[src/rtl/spi_pkg.sv]
// Shared SPI definitions for the LCD link (master and slave sides).
package spi_pkg;

  // Default transfer width, MSB first on the wire
  localparam int SPI_DATA_W = 8;

  // Mode 0: SCLK idles low, data sampled on the rising edge
  localparam bit CPOL = 1'b0;
  localparam bit CPHA = 1'b0;

  // Slave receiver states: IDLE while SS is high, SHIFT while SS is low
  typedef enum logic {
    ST_IDLE  = 1'b0,
    ST_SHIFT = 1'b1
  } state_e;

endpackage

[src/rtl/sync_ff.sv]
// Single-bit flop chain that brings an asynchronous pin into the clk domain.
module sync_ff #(
  parameter int   STAGES    = 2,
  parameter logic RESET_VAL = 1'b0
) (
  input  logic clk,
  input  logic rst,
  input  logic d_i,
  output logic q_o
);

  logic [STAGES-1:0] chain_q;

  // Shift the pin value down the chain; reset loads the pin's idle level
  always_ff @(posedge clk) begin
    if (!rst) chain_q <= {STAGES{RESET_VAL}};
    else      chain_q <= {chain_q[STAGES-2:0], d_i};
  end

  assign q_o = chain_q[STAGES-1];

endmodule

[src/rtl/spi_slave_rx.sv]
// SPI mode-0 slave receiver. All SPI pins are oversampled on clk; received
// bytes go out through a one-entry valid/ready holding register and a status
// byte is returned on MISO.
module spi_slave_rx
  import spi_pkg::*;
#(
  parameter int DATA_W      = SPI_DATA_W,
  parameter int SYNC_STAGES = 2
) (
  input  logic              clk,
  input  logic              rst,
  input  logic              SCLK,
  input  logic              SS,
  input  logic              MOSI,
  input  logic              DC,
  output logic              MISO,
  output logic [DATA_W-1:0] rx_data,
  output logic              rx_dc,
  output logic              rx_valid,
  input  logic              rx_ready,
  input  logic [DATA_W-1:0] tx_data,
  input  logic              clear_err,
  output logic              overrun,
  output logic              frame_err,
  output logic              busy
);

  localparam int CNT_W = $clog2(DATA_W + 1);

  logic sclkS, ssS, mosiS, dcS;

  sync_ff #(.STAGES(SYNC_STAGES), .RESET_VAL(1'b0)) uSyncSclk (.clk(clk), .rst(rst), .d_i(SCLK), .q_o(sclkS));
  sync_ff #(.STAGES(SYNC_STAGES), .RESET_VAL(1'b1)) uSyncSs   (.clk(clk), .rst(rst), .d_i(SS),   .q_o(ssS));
  sync_ff #(.STAGES(SYNC_STAGES), .RESET_VAL(1'b0)) uSyncMosi (.clk(clk), .rst(rst), .d_i(MOSI), .q_o(mosiS));
  sync_ff #(.STAGES(SYNC_STAGES), .RESET_VAL(1'b0)) uSyncDc   (.clk(clk), .rst(rst), .d_i(DC),   .q_o(dcS));

  logic sclkPrev_q, ssPrev_q;
  logic sclkRise_q, sclkFall_q, ssRise_q, ssFall_q;
  logic mosiE_q, dcE_q;

  // Edge-detect stage: registered edge pulses with MOSI/DC delayed to stay aligned
  always_ff @(posedge clk) begin
    if (!rst) begin
      sclkPrev_q <= 1'b0;
      ssPrev_q   <= 1'b1;
      sclkRise_q <= 1'b0;
      sclkFall_q <= 1'b0;
      ssRise_q   <= 1'b0;
      ssFall_q   <= 1'b0;
      mosiE_q    <= 1'b0;
      dcE_q      <= 1'b0;
    end else begin
      sclkPrev_q <= sclkS;
      ssPrev_q   <= ssS;
      sclkRise_q <= sclkS & ~sclkPrev_q;
      sclkFall_q <= ~sclkS & sclkPrev_q;
      ssRise_q   <= ssS & ~ssPrev_q;
      ssFall_q   <= ~ssS & ssPrev_q;
      mosiE_q    <= mosiS;
      dcE_q      <= dcS;
    end
  end

  state_e             state_q, state_d;
  logic [CNT_W-1:0]   bitCnt_q, bitCnt_d;
  logic [DATA_W-1:0]  rxShift_q, rxShift_d;
  logic [DATA_W-1:0]  txShift_q, txShift_d;
  logic               miso_q, miso_d;
  logic [DATA_W-1:0]  rxData_q, rxData_d;
  logic               rxDc_q, rxDc_d;
  logic               rxValid_q, rxValid_d;
  logic               overrun_q, overrun_d;
  logic               frameErr_q, frameErr_d;
  logic               accept, overrunEvt, frameEvt;

  // Next-state logic: FSM, shift registers, holding register and sticky flags
  always_comb begin
    state_d    = state_q;
    bitCnt_d   = bitCnt_q;
    rxShift_d  = rxShift_q;
    txShift_d  = txShift_q;
    miso_d     = miso_q;
    rxData_d   = rxData_q;
    rxDc_d     = rxDc_q;
    rxValid_d  = rxValid_q;
    overrunEvt = 1'b0;
    frameEvt   = 1'b0;
    accept     = rxValid_q & rx_ready;

    if (accept) rxValid_d = 1'b0;

    case (state_q)
      ST_IDLE: begin
        miso_d = 1'b0;
        if (ssFall_q) begin
          state_d   = ST_SHIFT;
          bitCnt_d  = '0;
          txShift_d = tx_data;
          miso_d    = tx_data[DATA_W-1];
        end
      end
      ST_SHIFT: begin
        if (ssRise_q) begin
          state_d   = ST_IDLE;
          miso_d    = 1'b0;
          frameEvt  = (bitCnt_q != '0);
          bitCnt_d  = '0;
          rxShift_d = '0;
        end else if (sclkRise_q) begin
          rxShift_d = {rxShift_q[DATA_W-2:0], mosiE_q};
          if (bitCnt_q == CNT_W'(DATA_W - 1)) begin
            bitCnt_d  = '0;
            txShift_d = tx_data;
            miso_d    = tx_data[DATA_W-1];
            if (!rxValid_q || accept) begin
              rxData_d  = {rxShift_q[DATA_W-2:0], mosiE_q};
              rxDc_d    = dcE_q;
              rxValid_d = 1'b1;
            end else begin
              overrunEvt = 1'b1;
            end
          end else begin
            bitCnt_d = bitCnt_q + CNT_W'(1);
          end
        end else if (sclkFall_q && bitCnt_q != '0) begin
          txShift_d = txShift_q << 1;
          miso_d    = txShift_q[DATA_W-2];
        end
      end
      default: state_d = ST_IDLE;
    endcase

    overrun_d  = overrunEvt | (overrun_q & ~clear_err);
    frameErr_d = frameEvt   | (frameErr_q & ~clear_err);
  end

  // State and datapath registers
  always_ff @(posedge clk) begin
    if (!rst) begin
      state_q    <= ST_IDLE;
      bitCnt_q   <= '0;
      rxShift_q  <= '0;
      txShift_q  <= '0;
      miso_q     <= 1'b0;
      rxData_q   <= '0;
      rxDc_q     <= 1'b0;
      rxValid_q  <= 1'b0;
      overrun_q  <= 1'b0;
      frameErr_q <= 1'b0;
    end else begin
      state_q    <= state_d;
      bitCnt_q   <= bitCnt_d;
      rxShift_q  <= rxShift_d;
      txShift_q  <= txShift_d;
      miso_q     <= miso_d;
      rxData_q   <= rxData_d;
      rxDc_q     <= rxDc_d;
      rxValid_q  <= rxValid_d;
      overrun_q  <= overrun_d;
      frameErr_q <= frameErr_d;
    end
  end

  assign MISO      = miso_q;
  assign rx_data   = rxData_q;
  assign rx_dc     = rxDc_q;
  assign rx_valid  = rxValid_q;
  assign overrun   = overrun_q;
  assign frame_err = frameErr_q;
  assign busy      = (state_q == ST_SHIFT);

endmodule

[config.mk]
export PLATFORM = asap7
export DESIGN_NAME = spi_slave_rx
export DESIGN_NICKNAME = d
export VERILOG_FILES = /design/src/rtl/spi_pkg.sv /design/src/rtl/sync_ff.sv /design/src/rtl/spi_slave_rx.sv
export SDC_FILE = /design/constraint.sdc
export NUM_CORES = 1
export LEC_CHECK = 0
export BUFFER_PORTS_ARGS = -buffer_cell BUFx2_ASAP7_75t_R
export CORE_ASPECT_RATIO = 1.75
export CORE_MARGIN = 1.5
export CORE_UTILIZATION = 57
export CORNER = TC
export CTS_CLUSTER_SIZE = 12
export DETAILED_ROUTE_END_ITERATION = 8
export PLACE_DENSITY = 0.88
export SLEW_MARGIN = 20
export SYNTH_ARGS = -nofsm -noshare
export SYNTH_HDL_FRONTEND = slang
export SYNTH_SLANG_ARGS = --single-unit
[constraint.sdc]
# times in ps, capacitances in fF
create_clock -name clk -period 290 [get_ports clk]
set_input_delay 58 -clock clk [delete_from_list [all_inputs] [get_ports clk]]
set_output_delay 58 -clock clk [all_outputs]
set_load 0.5 [all_outputs]
# Yosys cells after proc, flatten, opt, wreduce, memory -nomap -nowiden
# Cells that the tools add are included.
dict set report totals {
  register_bits 48
  output_inout_bits 14
  wordCells 92
}
dict set report op_classes {
  reduce_logical 10
  n_eq_ne 8
  addsub 1
  mux 35
  bitwise 16
}
# cell count
set ops {}
lappend ops {{$mux W7} 7}
lappend ops {{$mux W1} 20}
lappend ops {{$mux W4} 4}
lappend ops {{$pmux W7 S2} 1}
lappend ops {{$ne A4 B3 Y1 const B} 2}
lappend ops {{$pmux W4 S2} 1}
lappend ops {{$and A1 B1 Y1} 7}
lappend ops {{$not A1 Y1} 7}
lappend ops {{$ne A3 B2 Y1 const B} 2}
lappend ops {{$reduce_and A2 Y1} 3}
lappend ops {{$reduce_and A5 Y1} 1}
lappend ops {{$add A4 B1 Y4 const B} 1}
lappend ops {{$eq A4 B3 Y1 const B} 1}
lappend ops {{$ne A2 B2 Y1 const B} 2}
lappend ops {{$pmux W1 S2} 2}
lappend ops {{$reduce_and A4 Y1} 1}
lappend ops {{$reduce_bool A4 Y1} 1}
lappend ops {{$ne A3 B3 Y1 const B} 1}
lappend ops {{$or A1 B1 Y1} 2}
lappend ops {{$reduce_bool A2 Y1} 1}
lappend ops {{$logic_and A1 B1 Y1} 1}
lappend ops {{$logic_not A1 Y1} 1}
lappend ops {{$logic_or A1 B1 Y1} 1}

# Longest topological paths before layout
# Gate-level depths: netlist of run 1.
dict set report logic_depth {
  ltp_word 8
  depth_mapped 7
  ltp_nobuf 5
}

# Hierarchy
# From an unflattened synthesis of run 1, not the netlist that was laid out.
dict set report unflattened {
  cells_unflattened 212
  hier_area_um2 29.000
}
# module seq_area_each_um2 cells_each n_inst area_per_inst_um2
set modules_own_cells {}
lappend modules_own_cells {spi_slave_rx 11.664 188 1 25.092}
lappend modules_own_cells {sync_ff 0.583 6 4 0.977}

# Least setup slack after synthesis of run 1
# OpenSTA, ideal clock, no wires.
dict set report synth_path {
  kind {register to register}
  from {register bitCnt_q[0]}
  to {register txShift_q[3]}
  setup_time_ps 20.1
  slack_ps 38.9
  t_arrival_ps 231.0
  path_stages_with_launch 6
  path_cell_list {DFFHQNx1 -> OR4x1 -> OA222x2 -> BUFx6f -> NAND2x1 -> OA211x2}
}
dict set report synth_between {
  elab_chain_cells 4
  elab_cells_between_ends 6
  classes_between {3 x eq/ne; 3 x reduce/logical}
}
# element line_no
set synth_rtl {}
lappend synth_rtl {{start: declaration} spi_slave_rx.sv:65} ;# logic [CNT_W-1:0] bitCnt_q, bitCnt_d;
lappend synth_rtl {{start signal: assignment} spi_slave_rx.sv:152} ;# bitCnt_q <= bitCnt_d;
lappend synth_rtl {{$reduce_bool A4 Y1} spi_slave_rx.sv:125} ;# end else if (sclkFall_q && bitCnt_q != '0) begin
lappend synth_rtl {{$logic_and A1 B1 Y1} spi_slave_rx.sv:125}
lappend synth_rtl {{$ne A3 B2 Y1 (no source line)} -}
lappend synth_rtl {{$reduce_and A4 Y1 (no source line) (*)} -}
lappend synth_rtl {{end signal: assignment} spi_slave_rx.sv:154} ;# txShift_q <= txShift_d;
lappend synth_rtl {{end: declaration} spi_slave_rx.sv:67} ;# logic [DATA_W-1:0] txShift_q, txShift_d;
# Every way passes the cells marked *; elsewhere a longest branch is shown, timed or not.
# A chain may end at the register's enable or synchronous reset.

# Worst setup path in the final report of run 1
dict set report layout_path {
  from {register bitCnt_q[1]}
  to {register txShift_q[4]}
}
# Same word-level chain as after synthesis.

==> results of run 1 <==
## metrics by stage
step                total power, uW  setup WS (ps)
floorplan                       222           38.9
global placement                227           37.1
detailed placement              227           37.6
CTS                             346           37.5
global route                    353           28.3
finish                          344           38.0
## cell usage after synthesis, drive strengths merged
cell type / number / area [um^2]
DFFHQN: 48 / 14.0
INV: 32 / 1.43
NAND2: 22 / 1.92
AND2: 20 / 1.75
OA211: 17 / 1.98
AND3: 11 / 0.962
BUF: 11 / 1.17
AO21: 8 / 0.700
NOR2: 8 / 0.700
OAI22: 8 / 1.17
OA21: 7 / 0.714
OR3: 4 / 0.350
OAI21: 3 / 0.350
OR4: 3 / 0.306
AND4: 2 / 0.204
AO221: 1 / 0.146
AOI211: 1 / 0.175
OA222: 1 / 0.175
## logic make-up after synthesis
group	count (synthesis)	share of synthesized area, %
simple gates	70	22.0
flops	48	49.6
compound gates	46	19.2
buf+inv	43	9.20
## per-layer routing
layer	up-vias	wire, um	track usage [%]
M1	736	-	-
M6	0	0	0
M3	71	204	10.3
M4	18	29	1.91
M5	0	14	1.91
M7	-	0	0
M2	883	153	10.3
## worst max-delay path, delay by kind of cell, from the launching register on
family / cells / cell delay (ps)
AND/OR/NAND/NOR: 2 / 76
flip-flops: 1 / 74
AO/OA/AOI/OAI: 2 / 88
## flip-flops by register name, summed over array words and instances (netlist names), 2 cells and up
| name | flops |
|---|---|
| rx_data | 8 |
| rxShift_q | 7 |
| txShift_q | 7 |
| bitCnt_q | 4 |
| uSyncDc.chain_q | 2 |
| uSyncMosi.chain_q | 2 |
| uSyncSclk.chain_q | 2 |
| uSyncSs.chain_q | 2 |
## layout make-up
cell class / count / area, um^2
Sequential cell: 48 / 14.0
Inverter: 32 / 1.43
Tap cell: 68 / 1.98
Timing Repair Buffer: 33 / 2.52
Clock buffer: 7 / 1.01
Multi-Input combinational cell: 116 / 11.6
Fill cell: 252 / 16.0
## power by group
| part | switching, uW | total, uW | leakage, uW | internal [uW] |
|---|---|---|---|---|
| clock | 59.5 | 126 | 0.00136 | 66.2 |
| combinational | 9.05 | 18.3 | 0.0181 | 9.21 |
| sequential | 2.23 | 200 | 0.0106 | 198 |
| total | 70.7 | 344 | 0.0300 | 273 |
## final timing paths
kind / startpoint / cells after the start / endpoint / slack (ps)
worst max-delay path: bitCnt_q[1] / 4 / txShift_q[4] / 38
worst min-delay path: SS / 3 / uSyncSs.chain_q[0] / 10
worst max register to register: bitCnt_q[1] / 4 / txShift_q[4] / 38
worst min register to register: uSyncSs.chain_q[0] / 1 / uSyncSs.chain_q[1] / 46
==> results.yml, run 1 <==
synthesis:
  synth_warnings: 1
  synth_area_um2: 28.2
  synthesis.nets: 223
  synth-seq-cells: 48
  yosysSeqAreaShare_pct: 49.6
  synth.distinct_cells: 22
  postSynthCellCount: 207
  synth.avg_cell_area_um2: 0.136
cts:
  clk_latency_ps: 55
  cts.clk_slew.worst_paths_ps: 41
  cts_setup_buffers: 0
  clock_sinks: 48
  cts_buffers: 5
  cts_hold_buf: 0
  cts-resized-gates: 0
  cts_root_buffer: "BUFx2"
  cts_tree: "built"
  ctsLongestPathBuffers: 2
  htreeDepth: 2
global_routing:
  grt_remaining_overflow: 0
  grt_pass1_vias: 1568
  grt_pass1_wl_um: 679
  grt_max_degree: 26
  grt_usage_pct: 5.03
flow_run:
  drv_cap: 0
place:
  place_inst: 297
  placed_area_um2: 31.5
  dp_hpwl_um: 301
  numPortBuffers: 29
  gp_congestion: 0.479
power_and_ir_drop:
  leakage_uw: 0.0300
  peakVddDrop_v: 0.00642
  p_per_area_mw_per_mm2: 10600
floorplanning:
  io_pins: 30
  die_area_um2: 102
  initial_core_util_pct: 58.0
  core_area_um2: 48.6
  row_count: 34
  dieHeight_um: 12.3
  die_w_um: 8.32
critical_path:
  worstPathRequired_ps: 334
  worstSetupPathType: "register to register"
  cpMaxStageDelayCell: "DFFHQNx1"
  critPathMaxStageDelay_ps: 74
  crit_path_start_kind: "register"
  crit_path_cell_trace: "OR4x1 > OA222x2 > NAND2x1 > OA211x2"
  setup.worst_path.end_class: "register"
  cp.arrival_ps: 296
  crit_fanout: 14
route:
  antenna_left: 0
  drt-wirelength-per-cell_um: 1.32
  vias: 1708
  viasPerCell: 5.62
  dr.pass1.iters: 2
  drtIter0Drc: 48
  finalWirelength_um: 402
  drc: 0
sta:
  setup_viol: 0
  finalHoldViolCount: 0
  worst_slew_pin_slew_ps: 100
  rsz0062_at_grt: "false"
  period_minus_slack_ps: 252
  relSlewSlack_pct: 68.6
  fmaxAchievable_ghz: 3.97
  whs_ps: 10.2
  fin_skew_ps: 5.75
  fin_crit_sh_pct: 86.9
  drv_slew: 0
  setup_tns_ps: 0
final_layout:
  fin_cells: 304
  final_common_cell: "DFFHQNx1"
  diodes: 0
  drive_gt1_share_pct: 36.9
  nets: 252
  finish.instance_area_um2: 32.5
  fin_util_pct: 67.0
  area_growth_pct: 15.4
  final_cell_mix: "DFFHQNx1 (48), BUFx2 (34), INVx1 (30), NAND2x1 (22), AND2x2 (20)"
run_status:
  status: "finished clean"
min_path:
  hp-class: "primary input to register"
No activity file was read; power rests on OpenSTA's default activity.
==> inputs of run 2 (changes only) <==
CORE_UTILIZATION = 45   (was 57)
CTS_BUF_LIST = BUFx8_ASAP7_75t_R   (was unset)
PLACE_DENSITY = 0.74   (was 0.88)
==> results.yml, run 2 (synthesis gave the netlist of run 1 again) <==
run_status:
  status: "finished clean"
route:
  finalWirelength_um: 414
  viasPerCell: 5.43
  dr_wl_m4_um: 37
  drtIter0Drc: 21
  wl_m3_um: 202
  routedLengthm2_um: 156
  vias: 1688
  drc: 0
  antenna_left: 0
  drt-wirelength-per-cell_um: 1.33
  dr.pass1.iters: 2
cts:
  cts_setup_buffers: 0
  cts_root_buffer: "BUFx8"
  clock_sinks: 48
  cts_hold_buf: 0
  cts.clk_slew.worst_paths_ps: 17
  ctsLongestPathBuffers: 2
  htreeDepth: 2
  cts-resized-gates: 0
  cts_buffers: 5
  clk_latency_ps: 48
  cts_tree: "built"
sta:
  fin_skew_ps: 2.38
  rsz0062_at_grt: "false"
  finalHoldViolCount: 0
  worst_slew_pin_slew_ps: 118
  drv_slew: 0
  fmaxAchievable_ghz: 3.92
  fin_crit_sh_pct: 87.9
  relSlewSlack_pct: 63.0
  period_minus_slack_ps: 255
  setup_tns_ps: 0
  setup_viol: 0
critical_path:
  crit_path_cell_trace: "OR4x1 > OA222x2 > NAND2x1 > OA211x2"
  crit_path_start_kind: "register"
  worstSetupPathType: "register to register"
  setup.worst_path.end_class: "register"
  crit_fanout: 14
  critPathMaxStageDelay_ps: 74
  worstPathRequired_ps: 326
  r2r.worst_path.cells: 4
  cp-startpoint: "bitCnt_q[0]"
  r2r-end: "txShift_q[1]"
  r2r_setup_slack_ps: 35
  setup.worst_path.end: "txShift_q[1]"
  cp.arrival_ps: 291
  cpMaxStageDelayCell: "DFFHQNx1"
  r2r_start: "bitCnt_q[0]"
floorplanning:
  row_count: 38
  dieHeight_um: 13.5
  die_area_um2: 121
  io_pins: 30
  core_area_um2: 60.9
  initial_core_util_pct: 46.3
  die_w_um: 8.98
power_and_ir_drop:
  p_int_uw: 271
  clkPwrFrac_pct: 35.8
  peakVddDrop_v: 0.00275
  switching_power_uw: 72.5
  power_frac_seq_pct: 58.9
  p_per_area_mw_per_mm2: 10500
  leakage_uw: 0.0297
  p_sw_share_pct: 21.1
  power_frac_comb_pct: 5.2
final_layout:
  fin_cells: 311
  largest_reg_flops: 8
  area_growth_pct: 15.8
  diodes: 0
  finish.instance_area_um2: 32.6
  final_common_cell: "DFFHQNx1"
  final_cell_mix: "DFFHQNx1 (48), INVx1 (30), BUFx2 (29), NAND2x1 (22), AND2x2 (20)"
  nets: 251
  drive_gt1_share_pct: 36.6
global_routing:
  grt_max_degree: 41
  grt_usage_pct: 4.62
  grt_remaining_overflow: 0
  grt_pass1_wl_um: 710
  grt_pass1_vias: 1681
place:
  place_inst: 304
  gp_congestion: 0.483
  placed_area_um2: 31.6
  dp_hpwl_um: 307
  numPortBuffers: 29
flow_run:
  drv_cap: 0
min_path:
  hp-class: "primary input to register"
run 2: power groups by stage:
stage	combinational, uW	sequential (uW)	clock (uW)
finish	18.0	202	123
global placement	18.0	209	0
floorplan	13.7	209	0
global route	19.2	202	131
CTS	18.3	202	127
detailed placement	18.2	209	0
run 2: worst min-delay path by stage:
stage	from	depth (start not counted)	end
6_report	SS	3	uSyncSs.chain_q[0]
5_1_grt	SS	3	uSyncSs.chain_q[0]
4_1_cts	SS	3	uSyncSs.chain_q[0]
3_5_place_dp	uSyncSs.chain_q[0]	1	uSyncSs.chain_q[1]
3_3_place_gp	uSyncSs.chain_q[0]	1	uSyncSs.chain_q[1]
2_1_floorplan	uSyncSs.chain_q[0]	1	uSyncSs.chain_q[1]
run 2: critical path: cells and delay by family (launching register included):
family / cells / cell delay (ps)
flip-flops: 1 / 74
AO/OA/AOI/OAI: 2 / 88
AND/OR/NAND/NOR: 2 / 78
run 2: routing by layer:
layer	vias up	GRT usage (%)	share of wire, %
M3	76	9.07	49
M4	18	2.49	8.9
M2	860	8.85	38
M5	0	2.25	4.1
M1	734	-	-
M6	0	0	0
M7	-	0	0
run 2: per-stage QoR:
stage          util (%)  setup slack (ps)  total power, uW  hold slack, ps
3_3_place_gp       51.9              37.6              227            47.0
4_1_cts            53.6              35.4              347            23.6
5_1_grt            53.6              25.7              352            24.0
3_5_place_dp       51.9              33.9              227            47.6
6_report           53.6              35.0              343            24.9
2_1_floorplan         -              38.9              222            45.7
run 2: layout make-up:
type / count / area, um^2
fillers: 352 / 28.3
flip-flops and latches: 48 / 14.0
multi-input cells: 116 / 11.6
repair buffers: 32 / 2.38
well taps: 76 / 2.22
inverters: 32 / 1.43
clock buffers: 5 / 0.875
clock inverters: 2 / 0.146
==> inputs of run 3 (changes only) <==
CORE_UTILIZATION = 35   (was 45)
PLACE_DENSITY = 0.62   (was 0.74)
==> results.yml, run 3 (synthesis gave the netlist of run 1 again) <==
final_layout:
  fillers: 396
  nets: 251
  final_common_cell: "DFFHQNx1"
  final_cell_mix: "DFFHQNx1 (48), INVx1 (31), BUFx2 (29), NAND2x1 (22), AND2x2 (20)"
  area_growth_pct: 16.6
  largest_reg_flops: 8
  fin_util_pct: 42.0
  fin_cells: 321
  multi_input_area_um2: 11.6
  ff_latch_area_um2: 14.0
  diodes: 0
  drive_gt1_share_pct: 36.2
floorplanning:
  row_count: 43
  die_w_um: 9.79
  dieHeight_um: 14.9
  core_area_um2: 78.4
  die_area_um2: 146
  initial_core_util_pct: 36.0
  io_pins: 30
min_path:
  holdPathStages: 3
  min_from: "SS"
  hp-class: "primary input to register"
critical_path:
  path_delay_family: "compound AO/OA/AOI/OAI gates"
  cpMaxStageDelayCell: "DFFHQNx1"
  crit_cells: 4
  worstPathRequired_ps: 326
  worstSetupPathType: "register to register"
  r2r.worst_path.cells: 4
  crit_fanout: 14
  crit_path_cell_trace: "OR4x1 > OA222x2 > NAND2x1 > OA211x2"
  cp-startpoint: "bitCnt_q[0]"
  setup.worst_path.end_class: "register"
  path_buf_inv: 0
  crit_path_start_kind: "register"
  r2r_start: "bitCnt_q[0]"
  critPathMaxStageDelay_ps: 74
  cp.arrival_ps: 293
global_routing:
  grt_pass1_wl_um: 719
  grt_remaining_overflow: 0
  grt_max_degree: 35
  grt_usage_pct: 3.80
  grt_pass1_vias: 1641
cts:
  cts_hold_buf: 0
  htreeDepth: 2
  cts_root_buffer: "BUFx8"
  cts_setup_buffers: 0
  clock_sinks: 48
  ctsLongestPathBuffers: 2
  cts.clk_slew.worst_paths_ps: 17
  clk_latency_ps: 48
  cts_tree: "built"
  cts-resized-gates: 0
  cts_buffers: 5
sta:
  fmaxAchievable_ghz: 3.88
  whs_ps: 24.6
  drv_slew: 0
  fin_skew_ps: 2.27
  rsz0062_at_grt: "false"
  finalHoldViolCount: 0
  fin_crit_sh_pct: 88.8
  setup_viol: 0
  period_minus_slack_ps: 257
  worst_slew_pin_slew_ps: 114
  relSlewSlack_pct: 64.5
  setup_tns_ps: 0
route:
  drc: 0
  vias: 1680
  viasPerCell: 5.23
  finalWirelength_um: 426
  drt-wirelength-per-cell_um: 1.33
  dr_wl_m4_um: 31
  routedLengthm2_um: 170
  antenna_left: 0
  dr.pass1.iters: 3
  wl_m3_um: 205
  drtIter0Drc: 53
  highest_layer: "M5"
power_and_ir_drop:
  p_per_area_mw_per_mm2: 10300
  peakVddDrop_v: 0.00310
  leakage_uw: 0.0296
run_status:
  status: "finished clean"
place:
  numPortBuffers: 29
  dp_hpwl_um: 314
  gp_congestion: 0.492
  place_inst: 314
flow_run:
  drv_cap: 0
-- run 3: cell count changes in the layout (fill, tap and decap cells not counted) --
cell	change
INVx1	+1
INVx2	+1
INVx3	-2
-- run 3: through the flow --
stage	setup WS, ps	power [uW]	area, um^2
floorplan	38.9	222	28.2
global placement	33.7	227	31.9
detailed placement	31.9	227	31.9
CTS	34.5	343	32.9
global route	24.7	350	32.9
finish	32.6	340	32.9
-- run 3: layout make-up --
| class | count | share of cell area [%] |
|---|---|---|
| clock buffers | 5 | 2.66 |
| clock inverters | 2 | 0.310 |
| inverters | 32 | 4.34 |
| multi-input cells | 116 | 35.3 |
| flip-flops and latches | 48 | 42.6 |
| well taps | 86 | 7.62 |
| repair buffers | 32 | 7.23 |
-- run 3: worst reg2reg max path: cells and delay by family, from the launching register on --
| kind | cells | stage delay (ps) |
|---|---|---|
| AOI/OAI and AO/OA | 2 | 90 |
| and+or+nand+nor | 2 | 81 |
| DFF | 1 | 74 |
-- run 3: power breakdown --
part	switching [uW]	total [uW]	internal [uW]	leakage, uW
logic	9.02	18.0	8.99	0.0178
clock network	59.3	120	60.5	0.00127
registers	2.28	202	200	0.0106
-- run 3: worst paths after layout --
| check | slack [ps] | to |
|---|---|---|
| setup / recovery | 33 | txShift_q[5] |
| hold / removal | 25 | uSyncSs.chain_q[0] |
| setup reg to reg | 33 | txShift_q[5] |
| hold reg to reg | 46 | uSyncSs.chain_q[1] |
-- run 3: metal layers --
| layer | global-route usage (%) | vias up |
|---|---|---|
| M3 | 7.39 | 48 |
| M2 | 7.40 | 882 |
| M7 | 0 | - |
| M5 | 1.86 | 0 |
| M6 | 0 | 0 |
| M4 | 1.98 | 16 |
| M1 | - | 734 |
